===== src/rtl/string_char_scan_if.sv =====
// Queue-side and control/result signal bundle for string_char_scan.
// The master side is the Avalon wrapper together with the word queue; the slave side is the scanner.
interface string_char_scan_if #(
  parameter int unsigned CNT_W = 7
);
  logic             go;
  logic [7:0]       target;
  logic             fifo_empty;
  logic [31:0]      fifo_rdata;
  logic             fifo_rd;
  logic             busy;
  logic             done;
  logic [CNT_W-1:0] str_len;
  logic [CNT_W-1:0] match_count;
  logic [CNT_W-1:0] first_index;
  logic             found;
  logic             overflow;

  modport master (
    output go, target, fifo_empty, fifo_rdata,
    input  fifo_rd, busy, done, str_len, match_count, first_index, found, overflow
  );

  modport slave (
    input  go, target, fifo_empty, fifo_rdata,
    output fifo_rd, busy, done, str_len, match_count, first_index, found, overflow
  );
endinterface


===== src/rtl/string_char_scan.sv =====
// Pops packed 4-char words and scans them for a NUL-terminated string.
// Define STRING_SCAN_CASE_FOLD_EN to make target matching case-insensitive for A-Z.
module string_char_scan #(
  parameter int unsigned MAX_WORDS = 16,
  parameter int unsigned CNT_W     = 7
) (
  input logic               clk,
  input logic               reset,
  string_char_scan_if.slave bus
);
  localparam logic [1:0] IDLE  = 2'd0;
  localparam logic [1:0] FETCH = 2'd1;
  localparam logic [1:0] SCAN  = 2'd2;
  localparam logic [1:0] DONE  = 2'd3;

  logic [1:0]       state;
  logic [7:0]       tgt;
  logic [CNT_W-1:0] word_num;
  logic [CNT_W-1:0] char_base;
  logic [CNT_W-1:0] len_n, cnt_n, idx_n;
  logic             found_n, nul_n;
  logic [7:0]       b;

  function automatic logic [7:0] fold(input logic [7:0] c);
`ifdef STRING_SCAN_CASE_FOLD_EN
    fold = (c >= 8'h41 && c <= 8'h5A) ? c + 8'h20 : c;
`else
    fold = c;
`endif
  endfunction

  assign bus.fifo_rd = (state == FETCH) && !bus.fifo_empty;
  assign char_base   = word_num << 2;

  // NUL bytes never reach the compare, so a target of 8'h00 cannot match.
  always_comb begin
    len_n   = bus.str_len;
    cnt_n   = bus.match_count;
    idx_n   = bus.first_index;
    found_n = bus.found;
    nul_n   = 1'b0;
    b       = '0;
    for (int unsigned i = 0; i < 4; i++) begin
      b = bus.fifo_rdata[31 - 8*i -: 8];
      if (!nul_n) begin
        if (b == 8'h00) begin
          nul_n = 1'b1;
        end else begin
          len_n = len_n + CNT_W'(1);
          if (fold(b) == tgt) begin
            cnt_n = cnt_n + CNT_W'(1);
            if (!found_n) begin
              found_n = 1'b1;
              idx_n   = char_base + CNT_W'(i);
            end
          end
        end
      end
    end
  end

  always_ff @(posedge clk) begin
    if (reset) begin
      state           <= IDLE;
      tgt             <= '0;
      word_num        <= '0;
      bus.busy        <= 1'b0;
      bus.done        <= 1'b0;
      bus.str_len     <= '0;
      bus.match_count <= '0;
      bus.first_index <= '0;
      bus.found       <= 1'b0;
      bus.overflow    <= 1'b0;
    end else begin
      case (state)
        IDLE, DONE: begin
          if (bus.go) begin
            tgt             <= fold(bus.target);
            word_num        <= '0;
            bus.str_len     <= '0;
            bus.match_count <= '0;
            bus.first_index <= '0;
            bus.found       <= 1'b0;
            bus.overflow    <= 1'b0;
            bus.done        <= 1'b0;
            bus.busy        <= 1'b1;
            state           <= FETCH;
          end
        end
        FETCH: begin
          if (!bus.fifo_empty) state <= SCAN;
        end
        SCAN: begin
          bus.str_len     <= len_n;
          bus.match_count <= cnt_n;
          bus.first_index <= idx_n;
          bus.found       <= found_n;
          if (nul_n || word_num == CNT_W'(MAX_WORDS - 1)) begin
            bus.overflow <= !nul_n;
            bus.busy     <= 1'b0;
            bus.done     <= 1'b1;
            state        <= DONE;
          end else begin
            word_num <= word_num + CNT_W'(1);
            state    <= FETCH;
          end
        end
        default: state <= IDLE;
      endcase
    end
  end
endmodule


===== src/flat_wrapper.sv =====
// flat-port wrapper written by rule: the top's interface ports become plain ports
module string_char_scan_flat 
#(
  parameter int unsigned MAX_WORDS = 16,
  parameter int unsigned CNT_W     = 7
)
  (clk, reset, bus_go, bus_target, bus_fifo_empty, bus_fifo_rdata, bus_fifo_rd, bus_busy, bus_done, bus_str_len, bus_match_count, bus_first_index, bus_found, bus_overflow);
  string_char_scan_if #(.CNT_W(CNT_W)) bus_i ();
  input logic clk;
  input logic reset;
  input wire logic [$bits(bus_i.go)-1:0] bus_go;
  input wire logic [$bits(bus_i.target)-1:0] bus_target;
  input wire logic [$bits(bus_i.fifo_empty)-1:0] bus_fifo_empty;
  input wire logic [$bits(bus_i.fifo_rdata)-1:0] bus_fifo_rdata;
  output wire logic [$bits(bus_i.fifo_rd)-1:0] bus_fifo_rd;
  output wire logic [$bits(bus_i.busy)-1:0] bus_busy;
  output wire logic [$bits(bus_i.done)-1:0] bus_done;
  output wire logic [$bits(bus_i.str_len)-1:0] bus_str_len;
  output wire logic [$bits(bus_i.match_count)-1:0] bus_match_count;
  output wire logic [$bits(bus_i.first_index)-1:0] bus_first_index;
  output wire logic [$bits(bus_i.found)-1:0] bus_found;
  output wire logic [$bits(bus_i.overflow)-1:0] bus_overflow;
  assign bus_i.go = bus_go;
  assign bus_i.target = bus_target;
  assign bus_i.fifo_empty = bus_fifo_empty;
  assign bus_i.fifo_rdata = bus_fifo_rdata;
  assign bus_fifo_rd = bus_i.fifo_rd;
  assign bus_busy = bus_i.busy;
  assign bus_done = bus_i.done;
  assign bus_str_len = bus_i.str_len;
  assign bus_match_count = bus_i.match_count;
  assign bus_first_index = bus_i.first_index;
  assign bus_found = bus_i.found;
  assign bus_overflow = bus_i.overflow;
  string_char_scan #(.MAX_WORDS(MAX_WORDS), .CNT_W(CNT_W)) u_core (.clk(clk), .reset(reset), .bus(bus_i));
endmodule

===== config.mk =====
export PLATFORM = asap7
export DESIGN_NAME = string_char_scan_flat
export DESIGN_NICKNAME = d
export VERILOG_FILES = /design/src/rtl/string_char_scan_if.sv /design/src/rtl/string_char_scan.sv /design/src/flat_wrapper.sv
export SDC_FILE = /design/constraint.sdc
export NUM_CORES = 1
export LEC_CHECK = 0
export ABC_AREA = 0
export BUFFER_PORTS_ARGS = -buffer_cell BUFx2_ASAP7_75t_R
export CORE_MARGIN = 1
export CORE_UTILIZATION = 58
export CORNER = TC
export DETAILED_ROUTE_END_ITERATION = 12
export GPL_ROUTABILITY_DRIVEN = 0
export PLACE_DENSITY = 0.81
export SLEW_MARGIN = 20
export SYNTH_ARGS = -nofsm -noshare
export SYNTH_HDL_FRONTEND = slang
export SYNTH_SLANG_ARGS = --single-unit

===== constraint.sdc =====
# times in ps, capacitances in fF
create_clock -name clk -period 520 [get_ports clk]
set_clock_uncertainty 5 [all_clocks]
set_input_delay 104 -clock clk [delete_from_list [all_inputs] [get_ports clk]]
set_output_delay 104 -clock clk [all_outputs]
set_load 10 [all_outputs]

===== asap7_excerpts/config.mk =====
# Excerpt of asap7/config.mk
# A value set with ?= is a default, which the design's own settings replace.
export DONT_USE_CELLS          = *x1p*_ASAP7* *xp*_ASAP7*
export DONT_USE_CELLS          += SDF* ICG*
export IO_PLACER_H             ?= M4
export IO_PLACER_V             ?= M5
export MIN_ROUTING_LAYER       ?= M2
export MIN_CLK_ROUTING_LAYER   ?= M4
export MAX_ROUTING_LAYER       ?= M7

===== asap7_excerpts/tech.lef =====
# Excerpt of asap7/lef/asap7_tech_1x_201209.lef
LAYER M1
  TYPE ROUTING ;
  DIRECTION VERTICAL ;
  PITCH 0.036 ;
  WIDTH 0.018 ;
END M1
LAYER M2
  TYPE ROUTING ;
  DIRECTION HORIZONTAL ;
  WIDTH 0.018 ;
  PITCH 0.045 0.036 ;
END M2
LAYER M3
  TYPE ROUTING ;
  DIRECTION VERTICAL ;
  PITCH 0.036 ;
  WIDTH 0.018 ;
END M3
LAYER M4
  TYPE ROUTING ;
  DIRECTION HORIZONTAL ;
  PITCH 0.048 ;
  WIDTH 0.024 ;
END M4
LAYER M5
  TYPE ROUTING ;
  DIRECTION VERTICAL ;
  PITCH 0.048 ;
  WIDTH 0.024 ;
END M5
LAYER M6
  TYPE ROUTING ;
  DIRECTION HORIZONTAL ;
  PITCH 0.064 ;
  WIDTH 0.032 ;
END M6
LAYER M7
  TYPE ROUTING ;
  DIRECTION VERTICAL ;
  PITCH 0.064 ;
  WIDTH 0.032 ;
  TYPE ROUTING ;
  DIRECTION VERTICAL ;
END M7
# Excerpt of asap7/lef/asap7sc7p5t_28_R_1x_220121a.lef
SITE asap7sc7p5t
  CLASS CORE ;
  SIZE 0.054 BY 0.270 ;
END asap7sc7p5t

===== asap7_excerpts/setRC.tcl =====
# Excerpt of asap7/setRC.tcl
# Resistance in kohm and capacitance in fF, per um of wire. Final timing uses extracted values instead.
set_layer_rc -layer M2 -resistance 4.62311E-02 -capacitance 1.84542E-01
set_layer_rc -layer M3 -resistance 3.63251E-02 -capacitance 1.53955E-01
set_layer_rc -layer M4 -resistance 2.03083E-02 -capacitance 1.89434E-01
set_layer_rc -layer M5 -resistance 1.93005E-02 -capacitance 1.71593E-01
set_layer_rc -layer M6 -resistance 1.18619E-02 -capacitance 1.76146E-01
set_layer_rc -layer M7 -resistance 1.25311E-02 -capacitance 1.47030E-01
set_wire_rc -signal -resistance 3.23151E-02 -capacitance 1.73323E-01
set_wire_rc -clock -resistance 5.13971E-02 -capacitance 1.44549E-01

===== asap7_excerpts/cells.lib =====
/* Parts of the Liberty data used for synthesis and timing (excerpt, values as in the source).
   Cells: for some kinds of gate, the type with the most total area after synthesis of the first
   run. Some cells of the worst setup path after synthesis of the first run are included. Delay
   tables are given for some arcs of that path, cut to the rows and columns near its slews and
   loads. Where several tables fit an arc's edges, the slowest sets its delay; tables that set no
   delay on this path are left out. All files have the units and conditions of the first. Other
   cells, attributes and tables are omitted. */
/* asap7/lib/NLDM/asap7sc7p5t_AO_RVT_TT_nldm_211120.lib.gz */
library (asap7sc7p5t_AO_RVT_TT_nldm_211120) {
  delay_model : table_lookup;
  capacitive_load_unit (1,ff);
  leakage_power_unit : "1pW";
  time_unit : "1ps";
  voltage_unit : "1V";
  nom_temperature : 25;
  nom_voltage : 0.7;
  operating_conditions (PVT_0P7V_25C) {
    process : 1;
    temperature : 25;
    voltage : 0.7;
  }
  lu_table_template (delay_template_7x7_x1) {
    variable_1 : input_net_transition;
    variable_2 : total_output_net_capacitance;
  }
  cell (AO221x1_ASAP7_75t_R) {
    area : 0.1458;
    pin (Y) {
      direction : output;
      function : "(A1 * A2) + (B1 * B2) + (C)";
      max_capacitance : 46.08;
      timing () {
        related_pin : "C";
        timing_sense : positive_unate;
        timing_type : combinational;
        when : "(A1 * !A2 * B1 * !B2)";
        cell_fall (delay_template_7x7_x1) {
          index_1 ("10, 20");
          index_2 ("0.72, 1.44");
          values ( \
            "30.5744, 34.1732", \
            "33.0316, 36.6469" \
          );
        }
      }
    }
    pin (A1) {
      direction : input;
      capacitance : 0.47191;
    }
    pin (A2) {
      direction : input;
      capacitance : 0.437606;
    }
    pin (B1) {
      direction : input;
      capacitance : 0.517836;
    }
    pin (B2) {
      direction : input;
      capacitance : 0.484954;
    }
    pin (C) {
      direction : input;
      capacitance : 0.481658;
    }
  }
}
/* asap7/lib/NLDM/asap7sc7p5t_OA_RVT_TT_nldm_211120.lib.gz */
library (asap7sc7p5t_OA_RVT_TT_nldm_211120) {
  lu_table_template (delay_template_7x7_x1) {
    variable_1 : input_net_transition;
    variable_2 : total_output_net_capacitance;
  }
  cell (OA21x2_ASAP7_75t_R) {
    area : 0.10206;
    pin (Y) {
      direction : output;
      function : "(A1 * B) + (A2 * B)";
      max_capacitance : 92.16;
      timing () {
        related_pin : "A1";
        timing_sense : positive_unate;
        timing_type : combinational;
        cell_fall (delay_template_7x7_x1) {
          index_1 ("10, 20, 40");
          index_2 ("1.44, 2.88");
          values ( \
            "25.1168, 28.5936", \
            "27.6404, 31.1131", \
            "32.2388, 35.7356" \
          );
        }
      }
    }
    pin (A1) {
      direction : input;
      capacitance : 0.554684;
    }
    pin (A2) {
      direction : input;
      capacitance : 0.584891;
    }
    pin (B) {
      direction : input;
      capacitance : 0.572654;
    }
  }
  cell (OAI22x1_ASAP7_75t_R) {
    area : 0.1458;
    leakage_power () {
      value : 175.944;
    }
    pin (Y) {
      direction : output;
      function : "(!A1 * !A2) + (!B1 * !B2)";
      max_capacitance : 46.08;
    }
    pin (A1) {
      direction : input;
      capacitance : 1.07027;
    }
    pin (A2) {
      direction : input;
      capacitance : 1.2082;
    }
    pin (B1) {
      direction : input;
      capacitance : 0.978748;
    }
    pin (B2) {
      direction : input;
      capacitance : 1.12179;
    }
  }
}
/* asap7/lib/NLDM/asap7sc7p5t_SEQ_RVT_TT_nldm_220123.lib */
library (asap7sc7p5t_SEQ_RVT_TT_nldm_220123) {
  cell (DFFHQNx1_ASAP7_75t_R) {
    area : 0.2916;
    leakage_power () {
      value : 229.737;
    }
    pin (QN) {
      direction : output;
      function : "IQN";
      max_capacitance : 46.08;
    }
    pin (CLK) {
      direction : input;
      capacitance : 0.474736;
    }
    pin (D) {
      direction : input;
      capacitance : 0.558822;
    }
    ff (IQN,IQNN) {
      clocked_on : "CLK";
      next_state : "!D";
    }
  }
}
/* asap7/lib/NLDM/asap7sc7p5t_SIMPLE_RVT_TT_nldm_211120.lib.gz */
library (asap7sc7p5t_SIMPLE_RVT_TT_nldm_211120) {
  lu_table_template (delay_template_7x7_x1) {
    variable_1 : input_net_transition;
    variable_2 : total_output_net_capacitance;
  }
  cell (AND2x2_ASAP7_75t_R) {
    area : 0.08748;
    leakage_power () {
      value : 149.786;
    }
    pin (Y) {
      direction : output;
      function : "(A * B)";
      max_capacitance : 92.16;
    }
    pin (A) {
      direction : input;
      capacitance : 0.483326;
    }
    pin (B) {
      direction : input;
      capacitance : 0.526322;
    }
  }
  cell (AND3x1_ASAP7_75t_R) {
    area : 0.08748;
    pin (Y) {
      direction : output;
      function : "(A * B * C)";
      max_capacitance : 46.08;
      timing () {
        related_pin : "A";
        timing_sense : positive_unate;
        timing_type : combinational;
        cell_fall (delay_template_7x7_x1) {
          index_1 ("20, 40, 80");
          index_2 ("1.44, 2.88, 5.76");
          values ( \
            "21.6271, 26.5199, 35.9318", \
            "26.3348, 31.3535, 40.8428", \
            "32.7589, 37.8929, 47.4787" \
          );
        }
      }
    }
    pin (A) {
      direction : input;
      capacitance : 0.589755;
    }
    pin (B) {
      direction : input;
      capacitance : 0.553015;
    }
    pin (C) {
      direction : input;
      capacitance : 0.55229;
    }
  }
  cell (NOR2x1_ASAP7_75t_R) {
    area : 0.08748;
    pin (Y) {
      direction : output;
      function : "(!A * !B)";
      max_capacitance : 46.08;
      timing () {
        related_pin : "B";
        timing_sense : negative_unate;
        timing_type : combinational;
        cell_rise (delay_template_7x7_x1) {
          index_1 ("10, 20");
          index_2 ("0.72, 1.44");
          values ( \
            "9.71345, 12.7294", \
            "12.2779, 15.8252" \
          );
        }
      }
    }
    pin (A) {
      direction : input;
      capacitance : 1.00136;
    }
    pin (B) {
      direction : input;
      capacitance : 1.01718;
    }
  }
  cell (OR4x1_ASAP7_75t_R) {
    area : 0.10206;
    pin (Y) {
      direction : output;
      function : "(A) + (B) + (C) + (D)";
      max_capacitance : 46.08;
      timing () {
        related_pin : "D";
        timing_sense : positive_unate;
        timing_type : combinational;
        cell_fall (delay_template_7x7_x1) {
          index_1 ("5, 10");
          index_2 ("1.44, 2.88, 5.76");
          values ( \
            "40.7448, 47.3437, 58.3922", \
            "41.7428, 48.3407, 59.393" \
          );
        }
      }
    }
    pin (A) {
      direction : input;
      capacitance : 0.596175;
    }
    pin (B) {
      direction : input;
      capacitance : 0.551855;
    }
    pin (C) {
      direction : input;
      capacitance : 0.547777;
    }
    pin (D) {
      direction : input;
      capacitance : 0.567232;
    }
  }
  cell (XOR2x2_ASAP7_75t_R) {
    area : 0.16038;
    leakage_power () {
      value : 239.295;
    }
    pin (Y) {
      direction : output;
      function : "(A * !B) + (!A * B)";
      max_capacitance : 92.16;
    }
    pin (A) {
      direction : input;
      capacitance : 0.920837;
    }
    pin (B) {
      direction : input;
      capacitance : 0.972031;
    }
  }
}

* Yosys cells after proc, flatten, opt, wreduce, memory -nomap -nowiden
Index checks and enable logic that the tools add are counted.
** Word-level totals
- Input port bits :: 44
- Register bits :: 42
** Cells by class
- Mux-type cells :: 70
- Reduce and logical (&&, ||, !) cells :: 16
- Eq/ne operators :: 12
- Add/sub/neg operators :: 12
** Operators with widths (number)
- $mux 7 :: 35
- $add 7x1->7 const B :: 10
- $pmux 7 s2 :: 4
- $eq 8x8->1 :: 4
- $logic_not 8->1 :: 4
- $mux 1 :: 23
- $add 7x2->7 const B :: 2
- $pmux 1 s2 :: 4
- $eq 7x4->1 const B :: 1
- $mux 2 :: 3
- $ne 2x2->1 const B :: 3
- $pmux 2 s3 :: 1
- $reduce_and 2->1 :: 3
- $reduce_and 3->1 :: 2
- $eq 2x2->1 const B :: 2
- $eq 2x1->1 const B :: 1
- $logic_not 1->1 :: 2
- $logic_not 2->1 :: 1
- $ne 2x1->1 const B :: 1
- $reduce_bool 2->1 :: 1
- $reduce_or 2->1 :: 1
- $logic_and 1x1->1 :: 1
- $logic_or 1x1->1 :: 1

* Logic depth before layout (Yosys ltp)
Gate-level depths: netlist of the first run.
- Word-level depth :: 16
- Gate-level depth with buffers :: 12
- Gate-level depth less buffers :: 10

* Least setup slack after synthesis of the first run
No wires, ideal clock.
- Path type :: input -> register
- From :: input bus_fifo_rdata[29]
- To :: register, netlist name u_core.bus.match_count[3]
- Path buffers :: 1
- Stages :: 11
- Arrival time :: 427.7 ps
- Setup slack :: 69.4 ps
- Cell sequence :: OR4x1 OA222x2 AND3x1 BUFx2 OA211x2 AO221x1 OA21x2 AO21x1 OA21x2 NOR2x1 OA21x2
** Between the ends
- Longest elaborated chain between the ends :: 16
** RTL lines
- start: declaration :: RTL line flat_wrapper.sv:14 : input wire logic [$bits(bus_i.fifo_rdata)-1:0] bus_fifo_rdata;
- $eq 8x8->1 :: RTL line string_char_scan.sv:50 : if (fold(b) == tgt) begin
- $mux 7 :: RTL line string_char_scan.sv:50
- $mux 7 :: RTL line string_char_scan.sv:46 : if (b == 8'h00) begin
- $add 7x1->7 :: RTL line string_char_scan.sv:51 : cnt_n = cnt_n + CNT_W'(1);
- $mux 7 :: RTL line string_char_scan.sv:50
- $mux 7 :: RTL line string_char_scan.sv:46
- $mux 7 :: RTL line string_char_scan.sv:45 : if (!nul_n) begin
- $add 7x1->7 :: RTL line string_char_scan.sv:51
- $mux 7 :: RTL line string_char_scan.sv:50
- $mux 7 :: RTL line string_char_scan.sv:46
- $mux 7 :: RTL line string_char_scan.sv:45
- $add 7x1->7 :: RTL line string_char_scan.sv:51
- $mux 7 :: RTL line string_char_scan.sv:50
- $mux 7 :: RTL line string_char_scan.sv:46
- $mux 7 (*) :: RTL line string_char_scan.sv:45
- $pmux 7 s2 (*) :: RTL line string_char_scan.sv:75 : case (state)
Every way passes the cells marked *; elsewhere a longest branch is shown, timed or not.
A chain may end at the register's enable or synchronous reset.

* Worst setup path after layout of the first run
- From :: register u_core.tgt[4]
- To :: register, netlist name u_core.bus.match_count[4]
** Between the ends
- Longest elaborated chain between the ends :: 16
** RTL lines
- start: declaration :: RTL line string_char_scan.sv:17 : logic [7:0] tgt;
- start signal: assignment :: RTL line string_char_scan.sv:78 : tgt <= fold(bus.target);
- $eq 8x8->1 :: RTL line string_char_scan.sv:50
- $mux 7 :: RTL line string_char_scan.sv:50
- $mux 7 :: RTL line string_char_scan.sv:46
- $add 7x1->7 :: RTL line string_char_scan.sv:51
- $mux 7 :: RTL line string_char_scan.sv:50
- $mux 7 :: RTL line string_char_scan.sv:46
- $mux 7 :: RTL line string_char_scan.sv:45
- $add 7x1->7 :: RTL line string_char_scan.sv:51
- $mux 7 :: RTL line string_char_scan.sv:50
- $mux 7 :: RTL line string_char_scan.sv:46
- $mux 7 :: RTL line string_char_scan.sv:45
- $add 7x1->7 :: RTL line string_char_scan.sv:51
- $mux 7 :: RTL line string_char_scan.sv:50
- $mux 7 :: RTL line string_char_scan.sv:46
- $mux 7 (*) :: RTL line string_char_scan.sv:45
- $pmux 7 s2 (*) :: RTL line string_char_scan.sv:75
Marked as above.

* Use of the excerpt's cells after synthesis of the first run
** Cells by type
- DFFHQNx1 :: number 42, area 12.247 um2
- XOR2x2 :: number 27, area 4.330 um2
- OAI22x1 :: number 17, area 2.479 um2
- AND2x2 :: number 27, area 2.362 um2
- OR4x1 :: number 23, area 2.347 um2
- AND3x1 :: number 21, area 1.837 um2
- OA21x2 :: number 15, area 1.531 um2
- NOR2x1 :: number 17, area 1.487 um2
- AO221x1 :: number 1, area 0.146 um2
- types not in the excerpt (28) :: number 235, area 24.699 um2
- all cells :: number 425, area 53.465 um2

* Worst setup path after synthesis of the first run, arc by arc
No wires, ideal clock.
** Start of the path
- Path type :: input -> register
- Input arrival :: 104.0 ps
** Arcs
- OR4x1 :: pins D to Y, transitions fall to fall, input slew 0.0 ps, load capacitance 3.17 fF, cell delay 47.4 ps, arrival at the output 151.4 ps
- OA222x2 :: pins A1 to Y, transitions fall to fall, input slew 30.6 ps, load capacitance 5.87 fF, cell delay 47.1 ps, arrival at the output 198.6 ps
- AND3x1 :: pins A to Y, transitions fall to fall, input slew 28.3 ps, load capacitance 1.60 fF, cell delay 24.1 ps, arrival at the output 222.7 ps
- BUFx2 :: pins A to Y, transitions fall to fall, input slew 14.2 ps, load capacitance 6.52 fF, cell delay 31.3 ps, arrival at the output 254.0 ps
- OA211x2 :: pins B to Y, transitions fall to fall, input slew 26.1 ps, load capacitance 0.48 fF, cell delay 39.8 ps, arrival at the output 293.8 ps
- AO221x1 :: pins C to Y, transitions fall to fall, input slew 14.3 ps, load capacitance 0.55 fF, cell delay 30.8 ps, arrival at the output 324.6 ps
- OA21x2 :: pins A1 to Y, transitions fall to fall, input slew 13.0 ps, load capacitance 0.57 fF, cell delay 23.8 ps, arrival at the output 348.3 ps
- AO21x1 :: pins B to Y, transitions fall to fall, input slew 9.4 ps, load capacitance 1.12 fF, cell delay 23.6 ps, arrival at the output 372.0 ps
- OA21x2 :: pins A2 to Y, transitions fall to fall, input slew 12.5 ps, load capacitance 1.01 fF, cell delay 24.9 ps, arrival at the output 396.9 ps
- NOR2x1 :: pins B to Y, transitions fall to rise, input slew 10.5 ps, load capacitance 0.55 fF, cell delay 9.1 ps, arrival at the output 406.0 ps
- OA21x2 :: pins A1 to Y, transitions rise to rise, input slew 14.3 ps, load capacitance 0.56 fF, cell delay 21.8 ps, arrival at the output 427.7 ps
** End of the path
- Arrival time :: 427.7 ps
- Data required time :: 497.2 ps
- Setup slack :: 69.4 ps

==> results of run 1 <==
kinds of logic (layout without fill, tap and decap cells):
group	count (synthesis)	after routing	share of synthesized area (%)
compound gates	91	91	19.9
xor+xnor	69	69	21.2
fa+ha+maj	3	3	0.736
buf+inv	67	121	8.24
flops	42	42	22.9
simple gates	153	153	27.0
worst register-to-register path: cells and delay by family (launching register included):
| kind | cells | stage delay [ps] |
|---|---|---|
| simple gates | 3 | 130 |
| flops | 1 | 90 |
| compound gates | 4 | 108 |
| xor+xnor | 3 | 110 |
report_power, final:
part	switching, W	internal [W]	leakage [nW]
logic	0.0000247	0.0000296	45.4
clock network	0.0000313	0.0000144	0.554
registers	0.00000714	0.0000986	9.28
metal layers:
metal | track usage [%] | part of all wire (%) | vias to the layer above
M1 | - | - | 1559
M2 | 20.6 | 38 | 2103
M3 | 19.1 | 49 | 185
M4 | 4.02 | 10 | 22
M5 | 1.44 | 1.8 | 0
M6 | 0 | 0 | 0
M7 | 0 | 0 | -
area by class of cell:
cell class / count / area, sq um / share of cell area [%]
Tap cell: 70 / 2.04 / 3.47
Timing Repair Buffer: 74 / 5.47 / 9.29
Sequential cell: 42 / 12.2 / 20.8
Clock inverter: 1 / 0.0729 / 0.124
Multi-Input combinational cell: 316 / 36.8 / 62.5
Inverter: 39 / 1.71 / 2.90
Clock buffer: 7 / 0.510 / 0.867
how the worst min path moves through the flow:
stage,depth (start not counted),slack (ps),end,from
global placement,1,47,u_core.bus.str_len[6]$_SDFFE_PP0P_,u_core.bus.str_len[6]$_SDFFE_PP0P_
CTS,1,46,u_core.bus.str_len[6]$_SDFFE_PP0P_,u_core.bus.str_len[6]$_SDFFE_PP0P_
finish,1,46,u_core.bus.str_len[6]$_SDFFE_PP0P_,u_core.bus.str_len[6]$_SDFFE_PP0P_
detailed placement,1,47,u_core.bus.str_len[6]$_SDFFE_PP0P_,u_core.bus.str_len[6]$_SDFFE_PP0P_
global route,1,49,u_core.bus.str_len[6]$_SDFFE_PP0P_,u_core.bus.str_len[6]$_SDFFE_PP0P_
floorplan,1,45,u_core.bus.str_len[6]$_SDFFE_PP0P_,u_core.bus.str_len[6]$_SDFFE_PP0P_
registers in the layout (all words and copies together), names as in the netlist:
signal,flops
u_core.bus.match_count,7
u_core.state,2
u_core.bus.str_len,7
u_core.bus.overflow,1
u_core.bus.done,1
u_core.bus.busy,1
u_core.tgt,8
u_core.word_num,7
u_core.bus.first_index,7
u_core.bus.found,1
placed cells by master (no fill, tap or decap), drive strengths merged, types with 8 or more instances in the layout:
cell    Yosys  layout
AND2       28      28
AND3       23      23
AND4       11      11
AO21       22      22
BUF        28      81
DFFHQN     42      42
INV        39      40
NAND2      17      17
NOR2       17      17
OA21       15      15
OA211      14      14
OAI21       8       8
OAI22      17      17
OR2        12      12
OR3        14      14
OR4        23      23
XNOR2      42      42
XOR2       27      27
stage by stage:
step           area, sq um  power, W
3_5_place_dp          58.3  0.000164
6_report              58.9  0.000206
2_1_floorplan         53.5  0.000156
3_3_place_gp          58.3  0.000163
5_1_grt               58.9  0.000211
4_1_cts               58.9  0.000206
==> flow_summary.yaml, run 1 <==
status:
  outcome: "complete, no violations"
worst_setup_path:
  worst-path-stages: 10
  r2r-start: "u_core.tgt[4]$_SDFFE_PP0P_"
  critical-path-top-delay-family: "simple AND/OR/NAND/NOR gates"
  rrSetupSlack_ps: 66
  critPathLaunchType: "register"
  path_cells: "XNOR2x1, OR4x1, OR3x1, AO21x1, OA211x2, OA21x2, XOR2x2, XNOR2x2, OAI22x1, AND2x2"
  crit_slowest_cell: "DFFHQNx1"
  critPathLaunch: "u_core.tgt[4]$_SDFFE_PP0P_"
  crit_fanout: 8
  worstSetupEndpoint: "u_core.bus.match_count[4]$_SDFFE_PP0P_"
  worstRegToRegCells: 10
  crit_required_ps: 560
  critPathArrivalTime_ps: 494
  critical_path_class: "register to register"
  r2r_end: "u_core.bus.match_count[4]$_SDFFE_PP0P_"
  critPathCaptureType: "register"
  crit_buf_inv: 0
  max_stage_delay_ps: 90
placed_design:
  place_inst: 541
  portBuffers: 69
  hpwl_microns: 823
  place_ws_ps: 23.1
global_routing:
  grt_pass1_wl_microns: 1700
  grt_pass1_vias: 3705
  grt_usage_pct: 9.29
  grt_max_degree: 33
  grt-ovfl-total: 0
power:
  p_leak_nw: 55.3
  power_density_nw_per_um2: 3500
  ir_worst_vdd_v: 0.00140
logic_synthesis:
  yosysMostFrequentCell: "DFFHQNx1"
  ys_warn_count: 1
  postSynthAreaPerCell_sq_um: 0.126
  synthFlopType: "DFFHQNx1"
  synthCells: 425
  netlist_area_sq_um: 53.5
  synth_async_sr_flop_share_pct: 0
  yosysSeqAreaShare_pct: 22.9
  yosys.area.top_type_share_pct: 22.9
  synth_nets: 469
  synth_top_cell_by_area: "DFFHQNx1"
  synth_common_cells: "DFFHQNx1, INVx1, AND2x2, XOR2x2, OR4x1"
  synth_seq_cells: 42
  yosysUniqueCellTypes: 37
  synthTopCellsByArea: "DFFHQNx1, XOR2x2, XNOR2x2"
detailed_routing:
  drt_iter0_drc: 55
  antenna_left: 0
  vias_per_cell: 7.05
  via_count: 3869
  wl_per_cell_microns: 1.85
  routed_wl_microns: 1010
  dr_wl_m4_microns: 106
  wl_m3_microns: 501
  firstDrtPassIters: 3
  drc_errors: 0
  wl_m2_microns: 387
timing:
  hold_viol_final: 0
  setup_viol_count_final: 0
  period_share_pct: 87.3
  tns_ps: 0
  setup_ws_ps: 66.2
  rsz0062_at_grt: "no"
  worst_pin_slew_ps: 144
  fin_crit_ps: 454
  slew_violations: 0
  hold_ws_ps: 45.6
  max_freq_mhz: 2200
  slew_headroom_pct: 54.9
floorplan:
  dieArea_sq_um: 135
  die_h_microns: 11.6
  core-area_sq_um: 90.3
  initial_core_util_pct: 59.2
  rows: 35
  pin_count: 70
  die-width_microns: 11.6
clock_tree:
  cts_tree: "done"
  cts_sinks: 42
  cts.path.max_buffers: 2
  cts_resized: 0
  clk_pin_slew_worst_paths_ps: 40
  cts_max_level: 2
  postCtsHoldBufs: 0
  numCtsBuffers: 5
  clk_latency_ps: 55
  clockRootBuffer: "BUFx2"
  cts_setup_buffers: 0
run:
  maxCapViolCount: 0
layout:
  fillers: 505
  layoutNonFillerInstCount: 549
  post-route-util_pct: 65.2
  num_antenna_cells: 0
  finalNetCount: 522
  area_delta_synth_final_pct: 10.1
  drive_above_1_share_pct: 43.6
worst_hold_path:
  hold_path_class: "register to register"
Power figures use the tool's default switching activity.
==> inputs of run 2 (changes only) <==
--- a/config.mk
+++ b/config.mk
@@ -13,6 +13,7 @@
 export DETAILED_ROUTE_END_ITERATION = 12
 export GPL_ROUTABILITY_DRIVEN = 0
 export PLACE_DENSITY = 0.81
+export REMOVE_ABC_BUFFERS = 1
 export SLEW_MARGIN = 20
 export SYNTH_ARGS = -nofsm -noshare
 export SYNTH_HDL_FRONTEND = slang
==> flow_summary.yaml, run 2 (same netlist as run 1, synthesis figures left out) <==
worst_setup_path:
  critical_path_class: "register to register"
  r2r-start: "u_core.tgt[4]$_SDFFE_PP0P_"
  critPathArrivalTime_ps: 498
  crit_required_ps: 558
  crit_buf_inv: 0
  max_stage_delay_ps: 92
  crit_top_cell: "OR3x1"
  critPathLaunchType: "register"
  critical-path-top-delay-family: "simple AND/OR/NAND/NOR gates"
  critPathCaptureType: "register"
  crit_fanout: 8
  crit_slowest_cell: "DFFHQNx1"
  path_cells: "XNOR2x1, OR4x1, OR3x1, AO21x1, OA211x2, OA21x2, XOR2x2, AND3x2, OR3x1, AO32x1"
  critPathLaunch: "u_core.tgt[4]$_SDFFE_PP0P_"
placed_design:
  placed_cell_area_sq_um: 58.4
  portBuffers: 69
  hpwl_microns: 825
timing:
  hold_ws_ps: 45.6
  worst_pin_slew_ps: 106
  max_freq_mhz: 2180
  tns_ps: 0
  rsz0062_at_grt: "no"
  slew_headroom_pct: 66.9
  fin_crit_ps: 459
  hold_viol_final: 0
  period_share_pct: 88.3
  setup_viol_count_final: 0
  slew_violations: 0
detailed_routing:
  via_count: 3988
  wl_per_cell_microns: 1.90
  antenna_left: 0
  routed_wl_microns: 1050
  drt_iter0_drc: 78
  vias_per_cell: 7.25
  firstDrtPassIters: 4
  drc_errors: 0
floorplan:
  dieArea_sq_um: 135
  initial_core_util_pct: 59.2
  core-area_sq_um: 90.3
  pin_count: 70
  rows: 35
  die_h_microns: 11.6
  die-width_microns: 11.6
layout:
  final_cell_mix: "BUFx2, DFFHQNx1, INVx1, XOR2x2, AND2x2"
  largest_register_ffs: 8
  final_common_cell: "BUFx2"
  fillers: 528
  finalNetCount: 523
  num_antenna_cells: 0
  post-route-cell-area_sq_um: 59.5
  area_delta_synth_final_pct: 11.2
  largest_register: "u_core.tgt"
  drive_above_1_share_pct: 43.8
clock_tree:
  clockRootBuffer: "BUFx2"
  numCtsBuffers: 5
  cts.path.max_buffers: 2
  cts_setup_buffers: 0
  cts_sinks: 42
  cts_max_level: 2
  cts_resized: 0
  clk_latency_ps: 58
  postCtsHoldBufs: 0
  clk_pin_slew_worst_paths_ps: 47
  cts_tree: "done"
global_routing:
  grt-ovfl-total: 0
  grt_max_degree: 33
  grt_usage_pct: 9.33
  grt_pass1_vias: 3724
  grt_pass1_wl_microns: 1670
power:
  power_density_nw_per_um2: 3930
  clkPwrFrac_pct: 31.5
  ir_worst_vdd_v: 0.00163
  p_sw_share_pct: 28.8
  p_int_w: 0.000166
  switchingPower_w: 0.0000673
  p_comb_share_pct: 23.4
  seqPwrFrac_pct: 45.2
  p_leak_nw: 56.4
worst_hold_path:
  min_from: "u_core.bus.str_len[6]$_SDFFE_PP0P_"
  hold_path_class: "register to register"
run:
  maxCapViolCount: 0
status:
  outcome: "complete, no violations"
-- run 2: per-layer routing --
| metal | wire length (microns) | global-route usage [%] | vias up |
|---|---|---|---|
| M5 | 27 | 1.99 | 0 |
| M1 | - | - | 1562 |
| M6 | 0 | 0 | 0 |
| M4 | 102 | 3.16 | 35 |
| M3 | 518 | 19.7 | 245 |
| M7 | 0 | 0 | - |
| M2 | 396 | 20.4 | 2146 |
-- run 2: stage by stage --
step / util (%) / setup slack (ps) / power, W / cells
final: 65.8 / 60.7 / 0.000234 / 550
after global routing: 65.8 / 54.3 / 0.000239 / 550
after CTS: 65.8 / 67.6 / 0.000234 / 550
after detailed placement: 64.6 / 29.0 / 0.000164 / 542
after global placement: 64.6 / 31.9 / 0.000164 / 542
after floorplan: - / 47.7 / 0.000150 / 397
-- run 2: final timing paths --
| kind | to | slack [ps] | cells past startpoint |
|---|---|---|---|
| setup / recovery | u_core.bus.match_count[6]$_SDFFE_PP0P_ | 61 | 10 |
| hold / removal | u_core.bus.str_len[6]$_SDFFE_PP0P_ | 46 | 1 |
| setup reg to reg | u_core.bus.match_count[6]$_SDFFE_PP0P_ | 61 | 10 |
| hold reg to reg | u_core.bus.str_len[6]$_SDFFE_PP0P_ | 46 | 1 |
-- run 2: area by class of cell --
cell class	instances	area, sq um	share of cell area, %
multi-input cells	316	36.8	61.9
flip-flops and latches	42	12.2	20.6
repair buffers	75	5.55	9.34
well taps	70	2.04	3.43
inverters	39	1.71	2.87
clock buffers	7	1.01	1.69
clock inverters	1	0.102	0.172
-- run 2: power by group through the flow --
stage	combinational [W]	clock, W	sequential (W)
global placement	0.0000536	0	0.000110
global route	0.0000567	0.0000760	0.000106
detailed placement	0.0000544	0	0.000110
floorplan	0.0000413	0	0.000109
finish	0.0000546	0.0000735	0.000106
CTS	0.0000546	0.0000737	0.000106
==> inputs of run 3 (changes only) <==
--- a/config.mk
+++ b/config.mk
@@ -8,11 +8,12 @@
 export ABC_AREA = 0
 export BUFFER_PORTS_ARGS = -buffer_cell BUFx2_ASAP7_75t_R
 export CORE_MARGIN = 1
-export CORE_UTILIZATION = 58
+export CORE_UTILIZATION = 59
 export CORNER = TC
+export CTS_BUF_LIST = BUFx8_ASAP7_75t_R
 export DETAILED_ROUTE_END_ITERATION = 12
 export GPL_ROUTABILITY_DRIVEN = 0
-export PLACE_DENSITY = 0.81
+export PLACE_DENSITY = 0.82
 export REMOVE_ABC_BUFFERS = 1
 export SLEW_MARGIN = 20
 export SYNTH_ARGS = -nofsm -noshare
==> constraint.sdc (replaced) <==
# times in ps, capacitances in fF
create_clock -name clk -period 520 [get_ports clk]
set_clock_uncertainty 5 [all_clocks]
set_input_delay 52 -clock clk [delete_from_list [all_inputs] [get_ports clk]]
set_output_delay 52 -clock clk [all_outputs]
set_load 10 [all_outputs]
==> flow_summary.yaml, run 3 (same netlist as run 1, synthesis figures left out) <==
clock_tree:
  cts_resized: 0
  cts_setup_buffers: 0
  numCtsBuffers: 5
  clk_latency_ps: 50
  cts_tree: "done"
  cts_max_level: 2
  cts.path.max_buffers: 2
  clockRootBuffer: "BUFx8"
  cts_sinks: 42
  postCtsHoldBufs: 0
  clk_pin_slew_worst_paths_ps: 20
global_routing:
  grt-ovfl-total: 0
  grt_max_degree: 33
  grt_usage_pct: 9.50
  grt_pass1_wl_microns: 1700
  grt_pass1_vias: 3711
worst_setup_path:
  max_stage_delay_ps: 85
  rrSetupSlack_ps: 62
  critPathCaptureType: "register"
  crit_buf_inv: 0
  crit_required_ps: 553
  worstRegToRegCells: 10
  crit_fanout: 14
  path_cells: "XNOR2x1, OR4x1, NOR3x1, XNOR2x2, OA21x2, OA21x2, XNOR2x2, XNOR2x2, OAI22x1, AND2x2"
  crit_slowest_cell: "DFFHQNx1"
  critical-path-top-delay-family: "XOR/XNOR gates"
  r2r-start: "u_core.tgt[1]$_SDFFE_PP0P_"
  critical_path_class: "register to register"
  r2r_end: "u_core.bus.match_count[2]$_SDFFE_PP0P_"
  crit_top_cell: "XNOR2x2"
  critPathArrivalTime_ps: 491
  critPathLaunchType: "register"
placed_design:
  portBuffers: 69
  place_inst: 536
  hpwl_microns: 810
  placed_cell_area_sq_um: 58.0
detailed_routing:
  drt_iter0_drc: 78
  wl_m2_microns: 404
  wl_per_cell_microns: 1.91
  via_count: 3947
  antenna_left: 0
  routed_wl_microns: 1040
  wl_m3_microns: 505
  vias_per_cell: 7.26
  drc_errors: 0
  firstDrtPassIters: 4
  dr_wl_m4_microns: 97
worst_hold_path:
  hold_path_class: "primary input to register"
  min_path_cells: 2
  holdPathEnd: "u_core.state[1]$_SDFFE_PP0P_"
  min_from: "reset"
layout:
  num_antenna_cells: 0
  multi_input_area_sq_um: 36.8
  area_delta_synth_final_pct: 11.0
  finalNetCount: 519
  layoutNonFillerInstCount: 544
  largest_register_ffs: 8
  fillers: 476
  largest_register: "u_core.tgt"
  final-seq-area_sq_um: 12.2
  final_common_cell: "BUFx2"
  final_cell_mix: "BUFx2, DFFHQNx1, INVx1, XOR2x2, AND2x2"
  drive_above_1_share_pct: 43.3
  post-route-cell-area_sq_um: 59.3
status:
  outcome: "complete, no violations"
floorplan:
  die_h_microns: 11.5
  dieArea_sq_um: 133
  core-area_sq_um: 86.8
  pin_count: 70
  rows: 34
  initial_core_util_pct: 61.6
  die-width_microns: 11.5
power:
  ir_worst_vdd_v: 0.00161
  p_comb_share_pct: 23.0
  p_sw_share_pct: 30.0
  seqPwrFrac_pct: 45.1
  switchingPower_w: 0.0000706
  clkPwrFrac_pct: 31.8
  p_int_w: 0.000165
  p_leak_nw: 55.8
  p_total_w: 0.000235
  power_density_nw_per_um2: 3970
timing:
  tns_ps: 0
  setup_viol_count_final: 0
  worst_pin_slew_ps: 202
  max_freq_mhz: 2180
  rsz0062_at_grt: "no"
  period_share_pct: 88.1
  fin_crit_ps: 458
  slew_violations: 0
  hold_viol_final: 0
  slew_headroom_pct: 36.9
run:
  maxCapViolCount: 0
-- run 3: cell type report --
class	count	share of cell area, %
multi-input cells	316	62.1
clock buffers	5	1.47
repair buffers	71	8.77
flip-flops and latches	42	20.6
clock inverters	3	0.836
well taps	68	3.34
inverters	39	2.88
-- run 3: per-stage QoR --
step / utilization [%] / hold WS, ps / setup WS (ps)
6_report: 68.4 / 21.2 / 61.7
5_1_grt: 68.4 / 22.3 / 54.9
4_1_cts: 68.4 / 21.6 / 68.1
3_5_place_dp: 66.8 / 47.8 / 58.7
3_3_place_gp: 66.8 / 47.0 / 63.0
2_1_floorplan: - / 44.2 / 90.2
-- run 3: how the worst max path moves through the flow --
stage	startpoint	end	slack [ps]	cells past startpoint
2_1_floorplan	u_core.tgt[2]$_SDFFE_PP0P_	u_core.bus.match_count[2]$_SDFFE_PP0P_	90	10
3_3_place_gp	bus_fifo_rdata[26]	u_core.bus.match_count[4]$_SDFFE_PP0P_	63	11
3_5_place_dp	bus_fifo_rdata[26]	u_core.bus.match_count[4]$_SDFFE_PP0P_	59	11
4_1_cts	u_core.tgt[1]$_SDFFE_PP0P_	u_core.bus.match_count[2]$_SDFFE_PP0P_	68	10
5_1_grt	u_core.tgt[1]$_SDFFE_PP0P_	u_core.bus.match_count[2]$_SDFFE_PP0P_	55	10
6_report	u_core.tgt[1]$_SDFFE_PP0P_	u_core.bus.match_count[2]$_SDFFE_PP0P_	62	10
-- run 3: power groups by stage --
stage / sequential (W) / clock (W) / combinational [W]
after floorplan: 0.000109 / 0 / 0.0000413
after global placement: 0.000110 / 0 / 0.0000535
after detailed placement: 0.000110 / 0 / 0.0000540
after CTS: 0.000106 / 0.0000752 / 0.0000542
after global routing: 0.000107 / 0.0000781 / 0.0000564
final: 0.000106 / 0.0000749 / 0.0000543
-- run 3: routing by layer --
layer	share of wire (%)	vias up	global-route usage [%]
M7	0	-	0
M6	0	0	0
M5	3.0	0	2.19
M4	9.3	34	3.35
M3	49	238	19.0
M2	39	2122	21.7
M1	-	1553	-
